`src/rtl/hazard_scoreboard_if.sv`:
```
// D-stage hazard query and stall/forward response bundle for hazard_scoreboard.
// Defining HAZ_PERF_EN adds the stall_cnt performance counter to the bundle.
interface hazard_scoreboard_if #(
  parameter int unsigned NPORT = 2,
  parameter int unsigned AW    = 5,
  parameter int unsigned TW    = 2
);
  logic                  d_valid;
  logic [NPORT*AW-1:0]   d_rs_addr;
  logic [NPORT*TW-1:0]   d_tuse;
  logic                  d_wr;
  logic [AW-1:0]         d_wr_addr;
  logic [1:0]            d_res;
  logic                  e_flush;
  logic                  stall;
  logic [NPORT*3-1:0]    fwd_d_sel;
  logic [NPORT*3-1:0]    fwd_e_sel;

`ifdef HAZ_PERF_EN
  logic [31:0]           stall_cnt;

  modport master (
    output d_valid, d_rs_addr, d_tuse, d_wr, d_wr_addr, d_res, e_flush,
    input  stall, fwd_d_sel, fwd_e_sel, stall_cnt
  );
  modport slave (
    input  d_valid, d_rs_addr, d_tuse, d_wr, d_wr_addr, d_res, e_flush,
    output stall, fwd_d_sel, fwd_e_sel, stall_cnt
  );
`else
  modport master (
    output d_valid, d_rs_addr, d_tuse, d_wr, d_wr_addr, d_res, e_flush,
    input  stall, fwd_d_sel, fwd_e_sel
  );
  modport slave (
    input  d_valid, d_rs_addr, d_tuse, d_wr, d_wr_addr, d_res, e_flush,
    output stall, fwd_d_sel, fwd_e_sel
  );
`endif
endinterface

```
`src/rtl/hazard_scoreboard.sv`:
```
// Stall and forward-select generator driven by a shadow E/M/W pipeline using Tuse/Tnew.
// Defining HAZ_PERF_EN adds a free-running stall-cycle counter (stall_cnt).
module hazard_scoreboard #(
  parameter int unsigned NPORT = 2,
  parameter int unsigned AW    = 5,
  parameter int unsigned TW    = 2
) (
  input logic                clk,
  input logic                reset,
  hazard_scoreboard_if.slave hz
);

  localparam logic [1:0] ResNone = 2'b00;
  localparam logic [1:0] ResAlu  = 2'b01;
  localparam logic [1:0] ResDm   = 2'b10;
  localparam logic [1:0] ResPc   = 2'b11;

  localparam logic [2:0] SelRf   = 3'd0;
  localparam logic [2:0] SelWDm  = 3'd1;
  localparam logic [2:0] SelWPc  = 3'd2;
  localparam logic [2:0] SelWAlu = 3'd3;
  localparam logic [2:0] SelMAlu = 3'd4;
  localparam logic [2:0] SelMPc  = 3'd5;

  typedef struct packed {
    logic          valid;
    logic          wr;
    logic [AW-1:0] addr;
    logic [1:0]    res;
    logic [TW-1:0] tnew;
  } slot_t;

  slot_t               e_q, m_q, w_q;
  slot_t               e_d, m_d, w_d;
  logic [NPORT*AW-1:0] e_src_q, e_src_d;
  logic [NPORT-1:0]    port_hit;
  logic                stall;

  function automatic logic match(slot_t s, logic [AW-1:0] a);
    return s.valid && s.wr && (s.addr != '0) && (s.addr == a);
  endfunction

  // Only the youngest matching slot decides; older copies are stale.
  function automatic logic port_hazard(slot_t e, slot_t m, slot_t w,
                                       logic [AW-1:0] a, logic [TW-1:0] tuse);
    logic hit;
    hit = 1'b0;
    if (tuse != TW'(3) && a != '0) begin
      if (match(e, a))      hit = (e.tnew > tuse);
      else if (match(m, a)) hit = (m.tnew > tuse);
      else if (match(w, a)) hit = (w.tnew > tuse);
    end
    return hit;
  endfunction

  // A DM result in M is not ready yet, so M only forwards PC and ALU results.
  function automatic logic [2:0] fwd_pick(slot_t m, slot_t w, logic [AW-1:0] a);
    logic [2:0] sel;
    sel = SelRf;
    if (match(m, a) && m.res == ResPc)       sel = SelMPc;
    else if (match(m, a) && m.res == ResAlu) sel = SelMAlu;
    else if (match(w, a)) begin
      case (w.res)
        ResPc:   sel = SelWPc;
        ResAlu:  sel = SelWAlu;
        ResDm:   sel = SelWDm;
        default: sel = SelRf;
      endcase
    end
    return sel;
  endfunction

  function automatic logic [TW-1:0] tnew_of(logic [1:0] res);
    logic [TW-1:0] t;
    case (res)
      ResDm:   t = TW'(2);
      ResAlu:  t = TW'(1);
      default: t = '0;
    endcase
    return t;
  endfunction

  function automatic slot_t age(slot_t s);
    slot_t r;
    r = s;
    if (r.tnew != '0) r.tnew = r.tnew - 1'b1;
    return r;
  endfunction

  always_comb begin
    port_hit     = '0;
    hz.fwd_d_sel = '0;
    hz.fwd_e_sel = '0;
    for (int p = 0; p < NPORT; p++) begin
      port_hit[p] = port_hazard(e_q, m_q, w_q, hz.d_rs_addr[p*AW +: AW],
                                hz.d_tuse[p*TW +: TW]);
      hz.fwd_d_sel[p*3 +: 3] = fwd_pick(m_q, w_q, hz.d_rs_addr[p*AW +: AW]);
      hz.fwd_e_sel[p*3 +: 3] = fwd_pick(m_q, w_q, e_src_q[p*AW +: AW]);
    end
    stall = hz.d_valid && (|port_hit);
  end

  assign hz.stall = stall;

  always_comb begin
    e_d     = '0;
    e_src_d = '0;
    if (!stall) begin
      e_d.valid = hz.d_valid;
      e_d.wr    = hz.d_wr;
      e_d.addr  = hz.d_wr_addr;
      e_d.res   = hz.d_res;
      e_d.tnew  = tnew_of(hz.d_res);
      e_src_d   = hz.d_rs_addr;
    end
    m_d = hz.e_flush ? '0 : age(e_q);
    w_d = age(m_q);
  end

  always_ff @(posedge clk) begin
    if (reset) begin
      e_q     <= '0;
      m_q     <= '0;
      w_q     <= '0;
      e_src_q <= '0;
    end else begin
      e_q     <= e_d;
      m_q     <= m_d;
      w_q     <= w_d;
      e_src_q <= e_src_d;
    end
  end

`ifdef HAZ_PERF_EN
  logic [31:0] stall_cnt_q;

  always_ff @(posedge clk) begin
    if (reset)      stall_cnt_q <= '0;
    else if (stall) stall_cnt_q <= stall_cnt_q + 32'd1;
  end

  assign hz.stall_cnt = stall_cnt_q;
`endif

endmodule

```
`src/flat_wrapper.sv`:
```
// flat-port wrapper written by rule: the top's interface ports become plain ports
module hazard_scoreboard_flat 
#(
  parameter int unsigned NPORT = 2,
  parameter int unsigned AW    = 5,
  parameter int unsigned TW    = 2
)
  (clk, reset, hz_d_valid, hz_d_rs_addr, hz_d_tuse, hz_d_wr, hz_d_wr_addr, hz_d_res, hz_e_flush, hz_stall, hz_fwd_d_sel, hz_fwd_e_sel);
  hazard_scoreboard_if #(.NPORT(NPORT), .AW(AW), .TW(TW)) hz_i ();
  input logic clk;
  input logic reset;
  input wire logic [$bits(hz_i.d_valid)-1:0] hz_d_valid;
  input wire logic [$bits(hz_i.d_rs_addr)-1:0] hz_d_rs_addr;
  input wire logic [$bits(hz_i.d_tuse)-1:0] hz_d_tuse;
  input wire logic [$bits(hz_i.d_wr)-1:0] hz_d_wr;
  input wire logic [$bits(hz_i.d_wr_addr)-1:0] hz_d_wr_addr;
  input wire logic [$bits(hz_i.d_res)-1:0] hz_d_res;
  input wire logic [$bits(hz_i.e_flush)-1:0] hz_e_flush;
  output wire logic [$bits(hz_i.stall)-1:0] hz_stall;
  output wire logic [$bits(hz_i.fwd_d_sel)-1:0] hz_fwd_d_sel;
  output wire logic [$bits(hz_i.fwd_e_sel)-1:0] hz_fwd_e_sel;
  assign hz_i.d_valid = hz_d_valid;
  assign hz_i.d_rs_addr = hz_d_rs_addr;
  assign hz_i.d_tuse = hz_d_tuse;
  assign hz_i.d_wr = hz_d_wr;
  assign hz_i.d_wr_addr = hz_d_wr_addr;
  assign hz_i.d_res = hz_d_res;
  assign hz_i.e_flush = hz_e_flush;
  assign hz_stall = hz_i.stall;
  assign hz_fwd_d_sel = hz_i.fwd_d_sel;
  assign hz_fwd_e_sel = hz_i.fwd_e_sel;
  hazard_scoreboard #(.NPORT(NPORT), .AW(AW), .TW(TW)) u_core (.clk(clk), .reset(reset), .hz(hz_i));
endmodule
```
`config.mk`:
```
export PLATFORM = ihp-sg13g2
export DESIGN_NAME = hazard_scoreboard_flat
export DESIGN_NICKNAME = d
export VERILOG_FILES = /design/src/rtl/hazard_scoreboard_if.sv /design/src/rtl/hazard_scoreboard.sv /design/src/flat_wrapper.sv
export SDC_FILE = /design/constraint.sdc
export NUM_CORES = 1
export LEC_CHECK = 0
export ABC_CLOCK_PERIOD_IN_PS = 1700
export BUFFER_PORTS_ARGS = -buffer_cell sg13g2_buf_2
export CAP_MARGIN = 10
export CORE_ASPECT_RATIO = 1.1
export CORE_UTILIZATION = 23
export CTS_BUF_LIST = sg13g2_buf_16
export DETAILED_ROUTE_END_ITERATION = 6
export GPL_TIMING_DRIVEN = 0
export PLACE_DENSITY = 0.4
export SETUP_SLACK_MARGIN = 0.3
export SYNTH_ARGS = -nofsm -noshare
export SYNTH_HDL_FRONTEND = slang
export SYNTH_SLANG_ARGS = --single-unit
```
`constraint.sdc`:
```
create_clock -name clk -period 1.7 [get_ports clk]
set_input_delay 0.34 -clock clk [delete_from_list [all_inputs] [get_ports clk]]
set_output_delay 0.34 -clock clk [all_outputs]
set_load 0.005 [all_outputs]
```
After elaboration in Yosys (flattened, before gate mapping)
Index checks and enable logic that the tools add are counted.
{ "totals": {"reg_bits": 43, "inputBits": 26, "output_inout_bits": 13, "elab_cells": 104} }
{ "classes": {"add_sub_neg": 2, "n_lt_le_gt_ge": 6, "eq_ne": 19, "muxes": 24, "reduce_logical": 37} }
{ "ops": {"columns": ["operator", "count"], "rows": [
  ["== test 5 bit", 10],
  ["two-way mux 3 bit", 11],
  ["logical AND 1 bit", 27],
  ["nonzero test 5 bit", 5],
  ["> comparator 2 bit", 6],
  ["== test 2 bit (second input constant)", 4],
  ["two-way mux 1 bit", 8],
  ["== test 2 x 1 -> 1 bit (second input constant)", 3],
  ["two-way mux 2 bit", 3],
  ["one-hot mux 2 bit (3 select lines)", 1],
  ["OR reduction 2 bit", 3],
  ["!= test 2 bit (second input constant)", 2],
  ["one-hot mux 2 bit (2 select lines)", 1],
  ["nonzero test 2 bit", 2],
  ["subtractor 2 x 1 -> 2 bit (second input constant)", 2]
]} }

Depth between registers and ports, before layout
Gate-level depths: netlist of run 1.
{ "depth": {"ltp_word": 10, "ltp_mapped": 8, "mapped_depth_nobuf": 6} }

Worst setup path before layout of run 1
Ideal clock, no wire load.
{ "synth_path": {"kind": "input to output", "startpoint": "input port hz_d_rs_addr[0]", "endpoint": "output port hz_stall", "t_arrival_ns": 1.173, "t_required_ns": 1.360, "path_slack_ns": 0.187, "path_stages": 6, "path_buffers": 0, "cell_sequence": "xnor2_1 nand3_1 nor4_2 mux2_1 o21ai_1 or2_2"} }
{ "synth_between": {"elab_chain_len": 8, "word_cells_on_any_way": 14, "classes_between": "eq/ne: 3; mux: 4; reduce/logical: 7"} }
{ "synth_rtl": {"columns": ["element", "line_no", "rtl"], "rows": [
  ["start: declaration", "flat_wrapper.sv:13", "input wire logic [$bits(hz_i.d_rs_addr)-1:0] hz_d_rs_addr;"],
  ["== test 5 bit", "hazard_scoreboard.sv:40", "return s.valid && s.wr && (s.addr != '0) && (s.addr == a);"],
  ["logical AND 1 bit", "hazard_scoreboard.sv:40", null],
  ["two-way mux 1 bit", "hazard_scoreboard.sv:51", "else if (match(w, a)) hit = (w.tnew > tuse);"],
  ["two-way mux 1 bit", "hazard_scoreboard.sv:50", "else if (match(m, a)) hit = (m.tnew > tuse);"],
  ["two-way mux 1 bit", "hazard_scoreboard.sv:49", "if (match(e, a)) hit = (e.tnew > tuse);"],
  ["two-way mux 1 bit (*)", "hazard_scoreboard.sv:48", "if (tuse != TW'(3) && a != '0) begin"],
  ["OR reduction 2 bit (*)", "hazard_scoreboard.sv:100", "stall = hz.d_valid && (|port_hit);"],
  ["logical AND 1 bit (*)", "hazard_scoreboard.sv:100", null],
  ["end: declaration", "flat_wrapper.sv:19", "output wire logic [$bits(hz_i.stall)-1:0] hz_stall;"]
]} }
Every way passes the cells marked *; elsewhere a longest branch is shown, timed or not.

Final worst setup path of run 1
{ "layout_path": {"startpoint": "input port hz_d_rs_addr[5]", "endpoint": "output port hz_stall"} }
Same word-level chain as after synthesis.

==> impl_metrics.json, run 1 <==
{
  "hpwl_um": 8680,
  "cts_tree": "done",
  "grt_first_pass_wirelength_um": 16500,
  "slowest_delay_ns": 0.16,
  "intPower_mw": 2.28,
  "clkSinkCount": 43,
  "clock_latency_ns": 0.16,
  "yosysWarnings": 1,
  "yosys.area_share.simple_pct": 25.2,
  "critPathBufInv": 3,
  "hold_path_class": "register to register",
  "critPathTopFamily": "simple AND/OR/NAND/NOR gates",
  "synth_comb_area_leader": "simple AND/OR/NAND/NOR gates",
  "dieArea_um2": 30600,
  "metal3_usage_pct": 7.85,
  "ir_drop_mv": 5.21,
  "tightest_slew_ns": 0.252,
  "drv_fanout": 0,
  "sw_frac_of_total_pct": 16.7,
  "worstPathCellList": "buf_2, xor2_1, nor4_2, buf_2, nand2_2, a221oi_1, nor2_1, or2_2, buf_8",
  "crit_fanout": 4,
  "grt_overflow_total": 0,
  "crit_cells": 9,
  "p_clk_share_pct": 40.9,
  "use_metal2_pct": 12.7,
  "first_global_vias": 2243,
  "synth_xor_area_share_pct": 15.8,
  "finalSetupViolations": 1,
  "clockBufferDepth": 2,
  "use_metal4_pct": 0.399,
  "nets": 436,
  "combPwrFrac_pct": 7.0,
  "cp.required_ns": 1.36,
  "totalPowerFinal_mw": 2.74,
  "gp_congestion": 0.486,
  "synth_seq_area_share_pct": 46.9,
  "power_frac_seq_pct": 52.1,
  "wirelength_um": 11600,
  "r2r_setup_slack_ns": 0.09,
  "top_usage_layer": "Metal2",
  "detail-route-antenna-nets": 0,
  "violations": "negative setup slack",
  "period_share_pct": 102,
  "placedCellCount": 357,
  "drtPass1Iterations": 4,
  "timing.setup.tns_ns": -0.0411,
  "area_delta_synth_final_pct": 47.5,
  "synth_cells": 270,
  "core_area_um2": 19100,
  "rsz0062_at_grt": "yes",
  "start_util_pct": 23.5,
  "numCtsBuffers": 9,
  "synth_seq_cells": 43,
  "cts.clk_slew.worst_paths_ns": 0.02,
  "slew-limit-headroom_pct": 90.0,
  "critPathKind": "input port to primary output",
  "arrival_ns": 1.40,
  "clock_skew_ns": 0.00394,
  "drv_slew": 0,
  "avgSynthCellArea_um2": 16.6,
  "final_layout_size_suffix_gt1_share_pct": 29.3,
  "fin_crit_ns": 1.74,
  "drc": 0,
  "synthMuxAreaShare_pct": 0.808,
  "syn_area_um2": 4490,
  "crit_path_frequent_cell": "buf_2",
  "grt_max_degree": 9,
  "diodes": 0,
  "io_pins": 39,
  "timing.rr.end": "u_core.e_src_q[9]",
  "stdcell_count": 413,
  "worst_slack_ns": -0.0411,
  "final_cell_mix": "46 x buf_2, 43 x tiehi, 35 x buf_1, 34 x dfrbpq_1, 32 x inv_1",
  "detail_route.wl_per_cell_um": 28.0,
  "yosysUniqueCellTypes": 32,
  "fp-row-count": 38,
  "drt-initial-drc-count": 91,
  "tap_cells": 0,
  "crit_path_start": "hz_d_rs_addr[5]",
  "drv_cap": 0,
  "fmax_ghz": 0.574,
  "root_buffer": "buf_16",
  "hold_viol_final": 0,
  "r2r_cells": 12,
  "dieHeight_um": 182,
  "start_kind": "input port",
  "track_usage_pct": 5.10,
  "routed_via_density": 5.42,
  "antenna_found_initial": 0,
  "synth_compound_area_share_pct": 5.61,
  "p_leak_nw": 817,
  "final_common_cell": "buf_2",
  "die_w_um": 168,
  "rr_startpoint": "u_core.m_q[7]",
  "num_vias": 2237,
  "finalInstanceArea_um2": 6630,
  "crit_end": "hz_stall",
  "power_switching_uw": 457,
  "cts_max_level": 3,
  "cpMaxStageDelayCell": "or2_2",
  "status": "finished with violations",
  "power_density_nw_per_um2": 413,
  "dpl_cell_area_um2": 5220,
  "io_buffers": 37,
  "end_kind": "primary output"
}
-- cell type report --
type	count	area (um2)
timing repair buffer	87	989
multi-input combinational	190	2480
buffer	9	140
sequential	43	2120
clock inverter	5	27.2
fill	1248	12500
tie	43	312
inverter	27	147
clock buffer	9	408
-- stage by stage --
step           hold WS [ns]  worst slack, ns  util, %
3_5_place_dp          0.264           -0.247     27.4
5_1_grt               0.280           -0.130     34.7
3_3_place_gp          0.263           -0.193     27.0
4_1_cts               0.266          -0.0481     32.1
2_1_floorplan         0.244            0.225        -
6_report              0.268          -0.0411     34.7
-- sequential cells by signal (all words and copies together) (netlist names) --
register / flops
u_core.e_src_q: 10
u_core.w_q: 11
u_core.m_q: 11
u_core.e_q: 11
-- Yosys cell counts --
| library cell | number | share of area [%] |
|---|---|---|
| xnor2_1 | 23 | 7.4 |
| nor2_1 | 4 | 0.65 |
| or2_1 | 3 | 0.61 |
| or2_2 | 2 | 0.48 |
| a221oi_1 | 4 | 1.3 |
| inv_1 | 27 | 3.3 |
| and3_1 | 1 | 0.28 |
| tiehi | 1 | 0.16 |
| and4_1 | 3 | 0.97 |
| buf_2 | 2 | 0.40 |
| nor2b_1 | 15 | 3.0 |
| o21ai_1 | 9 | 1.8 |
| nand3_1 | 8 | 1.6 |
| a21o_1 | 6 | 1.7 |
| xor2_1 | 26 | 8.4 |
| nor4_1 | 27 | 6.5 |
| nor4_2 | 1 | 0.48 |
| nand2b_1 | 8 | 1.6 |
| or3_2 | 1 | 0.32 |
| buf_1 | 4 | 0.65 |
| nand2_1 | 12 | 1.9 |
| dfrbpq_1 | 43 | 47 |
| or3_1 | 1 | 0.28 |
| a21oi_1 | 4 | 0.81 |
| nand3b_1 | 1 | 0.28 |
| nor3_1 | 11 | 2.2 |
| or4_1 | 1 | 0.32 |
| and2_1 | 14 | 2.8 |
| nand4_1 | 3 | 0.73 |
| mux2_1 | 2 | 0.81 |
| buf_4 | 2 | 0.65 |
| buf_8 | 1 | 0.53 |
-- repair_timing --
item | CTS | global route
setup buffers | 29 | 13
resized for setup | 39 | 39
pin swaps | 18 | 17
hold buffers | 0 | 0
endpoints found under the setup margin | 34 | 34
-- routing by layer --
layer,up-vias,wire [um]
Metal1,1192,-
Metal2,1000,6160
Metal3,45,4890
Metal4,0,535
Metal5,-,0
-- worst min-delay path by stage --
stage / startpoint / slack [ns] / depth (start not counted) / to
finish: u_core.m_q[9] / 0.27 / 1 / u_core.w_q[9]
global route: u_core.m_q[9] / 0.28 / 1 / u_core.w_q[9]
CTS: u_core.m_q[9] / 0.27 / 1 / u_core.w_q[9]
detailed placement: u_core.m_q[9] / 0.26 / 1 / u_core.w_q[9]
global placement: u_core.m_q[9] / 0.26 / 1 / u_core.w_q[9]
floorplan: u_core.e_q[2] / 0.24 / 1 / u_core.m_q[2]
-- kinds of logic (layout without fill, tap and decap cells) --
logic type | after synthesis | in the layout
AOI/OAI and AO/OA | 23 | 23
xor gates and xnor gates | 49 | 49
buffers and inverters | 36 | 137
DFF | 43 | 43
muxes | 2 | 2
other | 1 | 43
and+or+nand+nor | 116 | 116
-- power groups by stage --
stage / clock, mW / sequential, mW / combinational [mW]
2_1_floorplan: 0 / 1.43 / 0.0976
3_3_place_gp: 0 / 1.44 / 0.149
6_report: 1.12 / 1.43 / 0.193
5_1_grt: 1.18 / 1.43 / 0.212
3_5_place_dp: 0 / 1.44 / 0.154
4_1_cts: 1.14 / 1.43 / 0.175
Power figures use the tool's default switching activity.
==> run 2, diff against run 1 <==
--- a/config.mk
+++ b/config.mk
@@ -5,15 +5,15 @@
 export SDC_FILE = /design/constraint.sdc
 export NUM_CORES = 1
 export LEC_CHECK = 0
-export ABC_CLOCK_PERIOD_IN_PS = 1700
+export ABC_CLOCK_PERIOD_IN_PS = 2200
 export BUFFER_PORTS_ARGS = -buffer_cell sg13g2_buf_2
 export CAP_MARGIN = 10
 export CORE_ASPECT_RATIO = 1.1
-export CORE_UTILIZATION = 23
+export CORE_UTILIZATION = 49
 export CTS_BUF_LIST = sg13g2_buf_16
 export DETAILED_ROUTE_END_ITERATION = 6
 export GPL_TIMING_DRIVEN = 0
-export PLACE_DENSITY = 0.4
+export PLACE_DENSITY = 0.72
 export SETUP_SLACK_MARGIN = 0.3
 export SYNTH_ARGS = -nofsm -noshare
 export SYNTH_HDL_FRONTEND = slang
==> constraint.sdc (replaced) <==
create_clock -name clk -period 2.2 [get_ports clk]
set_input_delay 0.44 -clock clk [delete_from_list [all_inputs] [get_ports clk]]
set_output_delay 0.44 -clock clk [all_outputs]
set_load 0.005 [all_outputs]
==> run 2 against run 1 <==
Compared with the run above:
- the flow now finishes without violations
- total power decreased by 24%
- sequential share of layout area increased by 3.9 points
- clock skew about the same
- flip-flop and latch count unchanged
- hold slack got worse by 0.0019 ns
- first-iteration DRC count increased by 110%
- clock power decreased by 25%
- combinational power decreased by 33%
- global-route usage increased by 2.5 points
- non-clock buffer count decreased by 31
- worst setup slack improved by 0.29 ns
==> impl_metrics.json, run 2 (synthesis results as in run 1) <==
{
  "num_vias": 2107,
  "r2r_setup_slack_ns": 0.50,
  "end_kind": "primary output",
  "grt_overflow_total": 0,
  "ir_drop_mv": 7.21,
  "fp-row-count": 26,
  "p_clk_share_pct": 40.5,
  "timing.rr.end": "u_core.e_q[4]",
  "hold_path_class": "register to register",
  "drv_cap": 0,
  "gp_congestion": 0.499,
  "diodes": 0,
  "p_leak_nw": 228,
  "detail-route-antenna-nets": 0,
  "hold_viol_final": 0,
  "antenna_found_initial": 0,
  "drt-initial-drc-count": 195,
  "totalPowerFinal_mw": 2.07,
  "clkSinkCount": 43,
  "clock_skew_ns": 0.00359,
  "cts.clk_slew.worst_paths_ns": 0.02,
  "power_switching_uw": 318,
  "track_usage_pct": 7.62,
  "fin_crit_ns": 1.95,
  "drv_slew": 0,
  "final_common_cell": "tiehi",
  "die_w_um": 126,
  "arrival_ns": 1.51,
  "combPwrFrac_pct": 6.3,
  "slew-limit-headroom_pct": 89.2,
  "r2r_cells": 9,
  "min_path_cells": 1,
  "detail_route.wl_per_cell_um": 23.7,
  "sw_frac_of_total_pct": 15.4,
  "grt_first_pass_wirelength_um": 13800,
  "pre_cts_ws_ns": 0.0480,
  "core_area_um2": 8920,
  "holdPathEnd": "u_core.m_q[10]",
  "power_frac_seq_pct": 53.3,
  "io_buffers": 37,
  "critPathKind": "input port to primary output",
  "worst_slack_ns": 0.252,
  "final_cell_mix": "43 x tiehi, 38 x buf_2, 37 x dfrbpq_1, 32 x inv_1, 26 x xor2_1",
  "hold_buffers": 0,
  "numCtsBuffers": 9,
  "drv_fanout": 0,
  "grt_max_degree": 9,
  "tightest_slew_ns": 0.271,
  "area_delta_synth_final_pct": 31.3,
  "first_global_vias": 2075,
  "finalSetupViolations": 0,
  "dieHeight_um": 135,
  "dieArea_um2": 17100,
  "tap_cells": 0,
  "intPower_mw": 1.75,
  "crit_fanout": 5,
  "routed_via_density": 5.52,
  "timing.setup.tns_ns": 0,
  "start_util_pct": 50.4,
  "final_layout_size_suffix_gt1_share_pct": 18.3,
  "cts_max_level": 3,
  "n_fill_cell": 429,
  "clockBufferDepth": 2,
  "largestRegisters": "u_core.e_q: 11 flops, u_core.m_q: 11 flops, u_core.w_q: 11 flops",
  "cts_tree": "done",
  "period_share_pct": 88.5,
  "wirelength_um": 9040,
  "rr_startpoint": "u_core.w_q[5]",
  "clock_latency_ns": 0.16,
  "hpwl_um": 7020,
  "drtPass1Iterations": 4,
  "drc": 0,
  "hold_start": "u_core.e_q[10]",
  "root_buffer": "buf_16",
  "power_density_nw_per_um2": 351,
  "status": "finished, final reports clean",
  "cp.required_ns": 1.76,
  "rsz0062_at_grt": "yes",
  "fmax_ghz": 0.513,
  "nets": 405,
  "stdcell_count": 382,
  "start_kind": "input port",
  "placedCellCount": 357,
  "io_pins": 39
}
-- run 2: power by group through the flow --
stage                     registers [mW]  clock network (mW)  logic, mW
final                               1.10               0.838      0.130
after global routing                1.11               0.887      0.144
after CTS                           1.10               0.849      0.117
after detailed placement            1.11                   0      0.114
after global placement              1.11                   0      0.110
after floorplan                     1.11                   0     0.0741
-- run 2: cell type report --
cell class	instances	area [um2]	area share, %
clock buffer	9	408	6.92
inverter	27	147	2.49
timing repair buffer	56	602	10.2
sequential	43	2120	35.9
multi-input combinational	190	2180	37.0
clock inverter	5	27.2	0.461
buffer	9	99.8	1.69
tie	43	312	5.29
-- run 2: worst max-delay path by stage --
stage | from | endpoint | depth (start not counted)
finish | hz_d_rs_addr[9] | hz_stall | 8
global route | hz_d_rs_addr[1] | hz_stall | 8
CTS | hz_d_rs_addr[1] | hz_stall | 8
floorplan | hz_d_rs_addr[0] | hz_stall | 6
global placement | hz_d_rs_addr[4] | hz_stall | 8
detailed placement | hz_d_rs_addr[4] | hz_stall | 8
-- run 2: repair_timing --
item,4_1_cts,5_1_grt
setup buffers,3,8
gates resized for setup,6,19
pin swaps,5,11
hold endpoints to repair,0,0
endpoints found under the setup margin,14,24
-- run 2: critical path: stages --
cell	delay [ns]
buf_2	0.09
or2_1	0.11
a221oi_1	0.26
nand2_1	0.15
a221oi_1	0.16
nor2_1	0.09
or2_2	0.14
buf_2	0.08
-- run 2: through the flow --
step	hold slack [ns]	utilization [%]	instance area [um2]
6_report	0.266	66.2	5900
5_1_grt	0.264	66.2	5900
4_1_cts	0.264	63.9	5700
3_5_place_dp	0.261	58.2	5190
3_3_place_gp	0.255	57.6	5130
2_1_floorplan	0.244	-	4800
-- run 2: routing by layer --
| metal | GRT usage (%) | routed length [um] | up-vias |
|---|---|---|---|
| Metal5 | 0 | 57 | - |
| Metal4 | 0.798 | 640 | 5 |
| Metal3 | 9.84 | 3340 | 70 |
| Metal2 | 21.6 | 5010 | 904 |
| Metal1 | - | - | 1128 |
